==> src/rtl/dmem_pkg.sv <==
// Shared types for the data-memory arbiter.
//   dmctrl_e    : load/store size and extension codes carried on *_req_ctrl
//   arb_state_e : transaction sequencer states
//   owner_e     : which port owns the transaction in flight
package dmem_pkg;

    typedef enum logic [2:0] {
        LS_B  = 3'b000,
        LS_H  = 3'b001,
        LS_W  = 3'b010,
        LS_BU = 3'b100,
        LS_HU = 3'b101
    } dmctrl_e;

    typedef enum logic [1:0] {
        ST_IDLE,
        ST_ACCESS,
        ST_WAIT,
        ST_RESP
    } arb_state_e;

    typedef enum logic {
        OWN_CORE = 1'b0,
        OWN_DMA  = 1'b1
    } owner_e;

endpackage

==> src/rtl/dmem_lane_align.sv <==
// Combinational lane alignment for one load/store request.
//   ctrl, we, addr_lo : request size/extension code, direction, byte offset in word
//   wdata             : low-aligned store data
//   rdata             : raw memory word
//   be, wdata_rep     : byte enables and lane-replicated store data
//   rdata_ext         : selected lane, sign- or zero-extended
//   misalign, illegal : offset not a multiple of the access size / bad ctrl code
module dmem_lane_align
    import dmem_pkg::*;
(
    input  logic [2:0]  ctrl,
    input  logic        we,
    input  logic [1:0]  addr_lo,
    input  logic [31:0] wdata,
    input  logic [31:0] rdata,
    output logic [3:0]  be,
    output logic [31:0] wdata_rep,
    output logic [31:0] rdata_ext,
    output logic        misalign,
    output logic        illegal
);

    logic [7:0]  lane_b;
    logic [15:0] lane_h;

    assign lane_b = rdata[{addr_lo, 3'b000} +: 8];
    assign lane_h = addr_lo[1] ? rdata[31:16] : rdata[15:0];

    always_comb begin
        // NOTE: every output gets a default first so no path through the case infers a latch.
        be        = 4'b0000;
        wdata_rep = 32'h0;
        rdata_ext = 32'h0;
        misalign  = 1'b0;
        illegal   = 1'b0;
        case (ctrl)
            LS_B, LS_BU: begin
                be        = 4'b0001 << addr_lo;
                wdata_rep = {4{wdata[7:0]}};
                rdata_ext = (ctrl == LS_B) ? {{24{lane_b[7]}}, lane_b} : {24'h0, lane_b};
                illegal   = we && (ctrl == LS_BU);
            end
            LS_H, LS_HU: begin
                be        = 4'b0011 << {addr_lo[1], 1'b0};
                wdata_rep = {2{wdata[15:0]}};
                rdata_ext = (ctrl == LS_H) ? {{16{lane_h[15]}}, lane_h} : {16'h0, lane_h};
                misalign  = addr_lo[0];
                illegal   = we && (ctrl == LS_HU);
            end
            LS_W: begin
                be        = 4'b1111;
                wdata_rep = wdata;
                rdata_ext = rdata;
                misalign  = (addr_lo != 2'b00);
            end
            default: illegal = 1'b1;
        endcase
    end

endmodule

==> src/rtl/dmem_arbiter.sv <==
// Two-port arbiter/sequencer in front of a word-organised data memory.
// One transaction in flight; the core (c_*) and DMA (d_*) ports share it.
//   c_req_* / d_req_*  : valid/ready request channel (we, ctrl, byte addr, wdata)
//   c_rsp_* / d_rsp_*  : one-cycle response pulse with extended rdata and error flag
//   mem_*              : single-cycle access strobe, byte enables, word address, data;
//                        mem_rdata is valid the cycle after a read strobe
// Bad requests (illegal ctrl, misaligned, out of range) skip the memory and
// answer with rsp_err one cycle after acceptance.
module dmem_arbiter
    import dmem_pkg::*;
#(
    parameter int MEM_WORDS = 1024,
    parameter bit RR        = 1'b1,
    localparam int AW       = $clog2(MEM_WORDS)
) (
    input  logic          clk,
    input  logic          rst_n,
    input  logic          c_req_valid,
    output logic          c_req_ready,
    input  logic          c_req_we,
    input  logic [2:0]    c_req_ctrl,
    input  logic [31:0]   c_req_addr,
    input  logic [31:0]   c_req_wdata,
    output logic          c_rsp_valid,
    output logic [31:0]   c_rsp_rdata,
    output logic          c_rsp_err,
    input  logic          d_req_valid,
    output logic          d_req_ready,
    input  logic          d_req_we,
    input  logic [2:0]    d_req_ctrl,
    input  logic [31:0]   d_req_addr,
    input  logic [31:0]   d_req_wdata,
    output logic          d_rsp_valid,
    output logic [31:0]   d_rsp_rdata,
    output logic          d_rsp_err,
    output logic          mem_en,
    output logic          mem_we,
    output logic [3:0]    mem_be,
    output logic [AW-1:0] mem_addr,
    output logic [31:0]   mem_wdata,
    input  logic [31:0]   mem_rdata
);

    localparam logic [33:0] ADDR_LIMIT = 34'(MEM_WORDS) << 2;

    arb_state_e      state, state_next;
    owner_e          owner_q, last_grant_q;
    logic            we_q, err_q;
    logic [2:0]      ctrl_q;
    logic [AW+1:0]   addr_q;
    logic [31:0]     wdata_q, rdata_q;

    logic            c_win, d_win, accept;
    logic            sel_we;
    logic [2:0]      sel_ctrl;
    logic [31:0]     sel_addr, sel_wdata;
    logic            req_err, out_of_range;

    logic            la_we;
    logic [2:0]      la_ctrl;
    logic [1:0]      la_addr_lo;
    logic [31:0]     la_wdata;
    logic [3:0]      la_be;
    logic [31:0]     la_wdata_rep, la_rdata_ext;
    logic            la_misalign, la_illegal;

    // With both ports valid, round-robin hands the grant to the port that was
    // not served last; the pointer resets to "DMA last" so the core goes first.
    always_comb begin
        c_win = 1'b0;
        d_win = 1'b0;
        if (state == ST_IDLE) begin
            c_win = c_req_valid && (!d_req_valid || !RR || last_grant_q == OWN_DMA);
            d_win = d_req_valid && !c_win;
        end
    end

    assign accept    = c_win || d_win;
    assign sel_we    = d_win ? d_req_we    : c_req_we;
    assign sel_ctrl  = d_win ? d_req_ctrl  : c_req_ctrl;
    assign sel_addr  = d_win ? d_req_addr  : c_req_addr;
    assign sel_wdata = d_win ? d_req_wdata : c_req_wdata;

    // One aligner serves both phases: in IDLE it classifies the incoming
    // request, afterwards it works on the latched one (lanes in ACCESS,
    // load extension in WAIT).
    assign la_we      = (state == ST_IDLE) ? sel_we         : we_q;
    assign la_ctrl    = (state == ST_IDLE) ? sel_ctrl       : ctrl_q;
    assign la_addr_lo = (state == ST_IDLE) ? sel_addr[1:0]  : addr_q[1:0];
    assign la_wdata   = (state == ST_IDLE) ? sel_wdata      : wdata_q;

    dmem_lane_align u_align (
        .ctrl      (la_ctrl),
        .we        (la_we),
        .addr_lo   (la_addr_lo),
        .wdata     (la_wdata),
        .rdata     (mem_rdata),
        .be        (la_be),
        .wdata_rep (la_wdata_rep),
        .rdata_ext (la_rdata_ext),
        .misalign  (la_misalign),
        .illegal   (la_illegal)
    );

    assign out_of_range = {2'b00, sel_addr} >= ADDR_LIMIT;
    assign req_err      = la_misalign || la_illegal || out_of_range;

    always_comb begin
        state_next  = state;
        c_req_ready = 1'b0;
        d_req_ready = 1'b0;
        c_rsp_valid = 1'b0;
        c_rsp_rdata = 32'h0;
        c_rsp_err   = 1'b0;
        d_rsp_valid = 1'b0;
        d_rsp_rdata = 32'h0;
        d_rsp_err   = 1'b0;
        mem_en      = 1'b0;
        mem_we      = 1'b0;
        mem_be      = 4'b0000;
        mem_addr    = '0;
        mem_wdata   = 32'h0;
        case (state)
            ST_IDLE: begin
                c_req_ready = c_win;
                d_req_ready = d_win;
                if (accept) state_next = req_err ? ST_RESP : ST_ACCESS;
            end
            ST_ACCESS: begin
                mem_en     = 1'b1;
                mem_we     = we_q;
                mem_be     = la_be;
                mem_addr   = addr_q[AW+1:2];
                mem_wdata  = la_wdata_rep;
                state_next = we_q ? ST_RESP : ST_WAIT;
            end
            ST_WAIT: state_next = ST_RESP;
            ST_RESP: begin
                if (owner_q == OWN_CORE) begin
                    c_rsp_valid = 1'b1;
                    c_rsp_rdata = rdata_q;
                    c_rsp_err   = err_q;
                end else begin
                    d_rsp_valid = 1'b1;
                    d_rsp_rdata = rdata_q;
                    d_rsp_err   = err_q;
                end
                state_next = ST_IDLE;
            end
            default: state_next = ST_IDLE;
        endcase
    end

    always_ff @(posedge clk or negedge rst_n) begin
        if (!rst_n) begin
            state        <= ST_IDLE;
            owner_q      <= OWN_CORE;
            last_grant_q <= OWN_DMA;
            we_q         <= 1'b0;
            err_q        <= 1'b0;
            ctrl_q       <= 3'b000;
            addr_q       <= '0;
            wdata_q      <= 32'h0;
            rdata_q      <= 32'h0;
        end else begin
            // NOTE: non-blocking assignments so every register samples pre-edge values.
            state <= state_next;
            if (accept) begin
                owner_q      <= d_win ? OWN_DMA : OWN_CORE;
                last_grant_q <= d_win ? OWN_DMA : OWN_CORE;
                we_q         <= sel_we;
                err_q        <= req_err;
                ctrl_q       <= sel_ctrl;
                addr_q       <= sel_addr[AW+1:0];
                wdata_q      <= sel_wdata;
                rdata_q      <= 32'h0;
            end
            if (state == ST_WAIT) rdata_q <= la_rdata_ext;
        end
    end

endmodule
==> config.mk <==
export PLATFORM = asap7
export DESIGN_NAME = dmem_arbiter
export DESIGN_NICKNAME = d
export VERILOG_FILES = /design/src/rtl/dmem_pkg.sv /design/src/rtl/dmem_lane_align.sv /design/src/rtl/dmem_arbiter.sv
export SDC_FILE = /design/constraint.sdc
export NUM_CORES = 1
export LEC_CHECK = 0
export ABC_CLOCK_PERIOD_IN_PS = 310
export BUFFER_PORTS_ARGS = -buffer_cell BUFx2_ASAP7_75t_R
export CORE_MARGIN = 2
export CORE_UTILIZATION = 52
export CORNER = BC
export CTS_BUF_LIST = BUFx4_ASAP7_75t_R
export CTS_CLUSTER_SIZE = 10
export DETAILED_ROUTE_END_ITERATION = 10
export HOLD_SLACK_MARGIN = 2.0
export PLACE_DENSITY = 0.84
export SETUP_SLACK_MARGIN = 30.0
export SYNTH_ARGS = -nofsm -noshare
export SYNTH_HDL_FRONTEND = slang
export SYNTH_SLANG_ARGS = --single-unit
==> constraint.sdc <==
# times in ps, capacitances in fF
create_clock -name clk -period 310 [get_ports clk]
set_input_delay 31 -clock clk [delete_from_list [all_inputs] [get_ports clk]]
set_output_delay 31 -clock clk [all_outputs]
set_load 0.5 [all_outputs]
Word level (Yosys, flattened, before mapping). Cells that the tools add are included.

Latch bits: 0. Flip-flop bits (word level): 85. Logic and storage cells: 81. Memory bits (writable): 0. Memory bits (read-only): 0. Memories: 0. Output and inout bits: 118. Input port bits: 172.

Bitwise gates (word level): 0. Add/subtract/negate cells: 0. Order comparisons: 1. Div/mod/pow operators: 0. $mul: 0. Equal/unequal tests: 8. Shift operators: 3. Reductions and logical operators: 16. Mux-type cells: 44.

Operators by type and width (number): $mux 32 (12); $pmux 32 s3 (2); $ge 32x13->1 const B (1); $shiftx 32x6->8 (1); $mux 1 (18); $mux 16 (1); $pmux 4 s3 (1); $mux 10 (1); $pmux 2 s4 (1); $eq 3x3->1 const B (2); $mux 2 (3); $mux 3 (2); $eq 2x2->1 const B (2); $logic_and 1x1->1 (4); $logic_or 1x1->1 (4); $mux 4 (1); $reduce_bool 2->1 (2); $reduce_or 2->1 (2); $shl 1x2->4 const A (1); $shl 2x2->4 const A (1); $eq 3x1->1 const B (1); $eq 3x2->1 const B (1); $logic_not 3->1 (1); $pmux 1 s3 (1); 5 further kinds (6).

Longest topological paths before layout.
Depth after elaboration: 16. Gate-level depth with buffers: 11. Depth with buffers taken out: 8.

Modules after synthesis. Synthesis repeated with hierarchy kept, for this count alone.

Cell total of the unflattened synthesis: 803. Area total of the unflattened synthesis: 99.377 um^2.

By module, submodules not included: dmem_arbiter (times used 1, cells each 635, sequential area each 32.222 um^2, area an instance 82.333 um^2); dmem_lane_align (times used 1, cells each 168, sequential area each 0.000 um^2, area an instance 17.044 um^2).

Worst setup path after synthesis. No wires, ideal clock.

Path kind: register -> output. Start point: register state[0]. End point: output port mem_wdata[24]. Cell stages (with the launch flop): 8. Slack: 18.8 ps. Buffers on the path: 1. Arrival time: 260.2 ps. Required time: 279.0 ps. Path through: DFFASRHQNx1 -> AND3x4 -> OA211x2 -> AOI221x1 -> NOR3x1 -> BUFx2 -> AO222x2 -> AND2x2.

Longest elaborated chain between the ends: 8. Elaborated cells between the ends (all ways): 16. Those cells by class: eq/ne: 5; mux: 7; reduce/logical: 4.

RTL lines: start: declaration (line dmem_arbiter.sv:46) `arb_state_e state, state_next;`; start signal: assignment (line dmem_arbiter.sv:167) `state <= state_next;`; $logic_not 2->1 (line dmem_arbiter.sv:72, dmem_arbiter.sv:88, dmem_arbiter.sv:90); $mux 1 (line dmem_arbiter.sv:72) `if (state == ST_IDLE) begin`; $mux 3 (line dmem_arbiter.sv:80) `assign sel_ctrl = d_win ? d_req_ctrl : c_req_ctrl;`; $mux 3 (line dmem_arbiter.sv:88) `assign la_ctrl = (state == ST_IDLE) ? sel_ctrl : ctrl_q;`; $eq 3x3->1, or another cell as far along (line dmem_lane_align.sv:36) `case (ctrl)`; $reduce_or 2->1 (line dmem_lane_align.sv:36); $pmux 32 s3 (line dmem_lane_align.sv:36); $mux 32 (*) (line dmem_arbiter.sv:123) `case (state)`; end: declaration (line dmem_arbiter.sv:40) `output logic [31:0] mem_wdata,`.

Every way passes the cells marked *; elsewhere a longest branch is shown, timed or not.

Final worst setup path.
Start point: register state[1]. End point: output port mem_wdata[28].

Same word-level chain as after synthesis.

==> reports/qor.csv <==
metric,value,unit
placed_cell_area,121,sq um
ant_nets,0,
area_growth,35.3,%
crit_fanout,7,
synth_cell_types,30,
rr_worst_depth,11,
synth-seq-cells,85,
gr-total-overflow,0,
power_density,26300,nW/um^2
rr_endpoint,rdata_q[13],
h-tree-depth,3,
drc,0,
holdPathStages,3,
yosys_most_used_dff,DFFASRHQNx1,
async_reset_ff_share,100,%
initial_core_util,53.4,%
worstReg2RegStart,state[1],
wl_m3,1340,um
final_design_area_no_fill,128,sq um
hp-class,input pin to register,
cp_top_family,compound AO/OA/AOI/OAI gates,
rows,49,
dp_hpwl,2450,um
finalHoldViolCount,0,
cts_buffer_depth,2,
dp_cells,1199,
clk_pin_slew,20,ps
synthCells,753,
rsz0062_at_grt,yes,
synth_area_leaders,"DFFASRHQNx1 34%, NOR2x1 8.3%, OA21x2 7.9%, NAND2x1 6.0%, AND2x2 5.3%",
finalSetupTns,-650,ps
peakVddDrop,7.78,mV
avgSynthCellArea,0.126,sq um
worstHoldEndpoint,rdata_q[3],
crit_arrival,302,ps
critPathCaptureType,output pin,
yosysTopAreaCell,DFFASRHQNx1,
worstSetupStartpoint,state[1],
yosys.area_share.simple,23.6,%
drtIter0Drc,282,
vias_per_cell,7.16,
place.gp.congestion,0.613,
fin_crit_sh,108,%
grt_pass1_wl,4560,um
synth_fa_ha_area_share,0,%
cp_cell_sequence,"BUFx3, NAND3x2, AO21x2, INVx3, BUFx6f, AND2x2, AO21x1, OA21x2, AO222x2, AND2x2, BUFx3",
die_x,17.5,um
holdWs,4.61,ps
synth_area,94.7,sq um
final_cells,1256,
grt_pass1_vias,8105,
total_leakage_power,73.1,nW
clock_latency,49,ps
path_class,register to output pin,
yosys.area_share.xor_xnor,0,%
final.min_clock_period,333,ps
relSlewSlack,60.4,%
ff2ff_setup_slack,20,ps
vias,8996,
final_layout_size_suffix_gt1_share,51.6,%
io_pins,290,
wl,3090,um
required,279,ps
worstPathBufferInverterCount,4,
die_h,17.5,um
nNetsFinal,1325,
cts_tree,built,
core-area,177,sq um
tightest_slew,127,ps
setup_viol,36,
slew_violations,0,
utilization,72.3,%
cts_made_buffers,9,
cap_violations,0,
cts.sinks,85,
synth_comb_area_leader,compound AO/OA/AOI/OAI gates,
synth.top_cell.area_share,34.0,%
routedWlPerCell,2.46,um
first_pass_iters,4,
io_buffers,289,
wirelength_m2,982,um
dieArea,306,sq um
wl_m4,586,um
grt_max_degree,39,
fin_skew,3.30,ps
grt_usage,11.8,%
hold_start,mem_rdata[3],
critPathMaxStageDelay,52,ps
final.fill_count,962,
cts_root_buffer,BUFx4,
synth_compound_area_share,33.1,%
ys_seq_area_share,34.0,%
critPathSlowestCell,DFFASRHQNx1,
outcome,finished with violations,
num_antenna_cells,0,
fmax,3000,MHz
ys_warn_count,1,
startpoint_type,register,
fin_ws,-23.5,ps
failed_checks,negative setup slack,
-- state kept, by name, indices dropped and copies added (netlist names) --
signal and count:
rdata_q 32, wdata_q 32, addr_q 12, ctrl_q 3
state 2, err_q 1, last_grant_q 1, owner_q 1
we_q 1
-- area by class of cell --
type	count	area (sq um)	share of cell area [%]
Multi-Input combinational cell	519	54.8	42.7
Clock inverter	5	0.350	0.273
Clock buffer	11	1.12	0.876
Inverter	89	3.97	3.09
Sequential cell	85	32.2	25.1
Timing Repair Buffer	364	29.1	22.7
Tie cell	85	3.72	2.90
Tap cell	98	2.86	2.23
-- cell usage in the layout, fill, tap and decap left out, types with 2 or more instances in the layout --
master / count
AND2x2: 54
AND2x4: 3
AND3x1: 10
AO21x1: 56
AO221x1: 20
AO222x2: 22
AO22x1: 7
AO22x2: 9
AO32x1: 3
AOI21x1: 35
AOI221x1: 4
BUFx2: 272
BUFx3: 73
BUFx4: 11
BUFx6f: 16
DFFASRHQNx1: 85
INVx1: 87
INVx2: 2
INVx3: 3
INVx4: 2
NAND2x1: 64
NOR2x1: 87
NOR2x2: 3
OA211x2: 38
OA21x2: 73
OR2x2: 3
OR2x6: 2
OR3x1: 4
OR4x1: 8
OR5x1: 4
TIEHIx1: 85
-- cells in the mapped netlist (all sizes together) (21+ instances only) --
| cell type | instances |
|---|---|
| NOR2 | 90 |
| INV | 89 |
| DFFASRHQN | 85 |
| OA21 | 73 |
| NAND2 | 65 |
| BUF | 61 |
| AND2 | 57 |
| AO21 | 57 |
| OA211 | 36 |
| AOI21 | 35 |
| AO222 | 22 |
| AO221 | 21 |
-- how the worst max path moves through the flow --
stage | endpoint | slack (ps) | cells past startpoint
after floorplan | mem_wdata[24] | 20 | 7
after CTS | mem_wdata[26] | -20 | 10
after global placement | mem_wdata[26] | 2 | 8
final | mem_wdata[28] | -23 | 11
after detailed placement | mem_wdata[26] | -2 | 8
after global routing | mem_wdata[30] | -31 | 10
-- tightest hold or removal path, stage by stage --
cell and delay, ps:
BUFx2 11, BUFx2 12, AO21x1 14
-- cells by family after synthesis --
group | Yosys count
compound gates | 269
simple gates | 248
buf+inv | 150
other cells | 1
flops | 85
-- power breakdown --
group / total (mW) / switching, mW / internal (mW)
registers: 0.840 / 0.182 / 0.657
logic: 2.29 / 1.10 / 1.18
clock network: 0.239 / 0.147 / 0.0920
total: 3.37 / 1.43 / 1.93
-- repair_timing --
item | in CTS | in global routing
pin swaps | 23 | 9
hold buffers | 8 | 0
setup endpoints to repair | 70 | 70
endpoints found under the hold margin | 13 | 0
cloned | 6 | 0
setup buffers | 21 | 6
resized for setup | 40 | 33
-- stage by stage --
| stage | power [mW] | setup WS, ps |
|---|---|---|
| after floorplan | 2.49 | 20.1 |
| after global placement | 2.86 | 2.15 |
| after detailed placement | 2.88 | -1.83 |
| after CTS | 3.27 | -20.2 |
| after global routing | 3.47 | -30.7 |
| final | 3.37 | -23.5 |
-- routing by layer --
layer	track usage (%)	part of all wire, %	vias up
M7	0.112	0.065	-
M4	7.97	19	159
M1	-	-	3324
M2	24.6	32	4627
M5	4.37	5.7	4
M6	0.0406	0	2
M3	21.4	43	880
No activity file was read; power rests on OpenSTA's default activity.
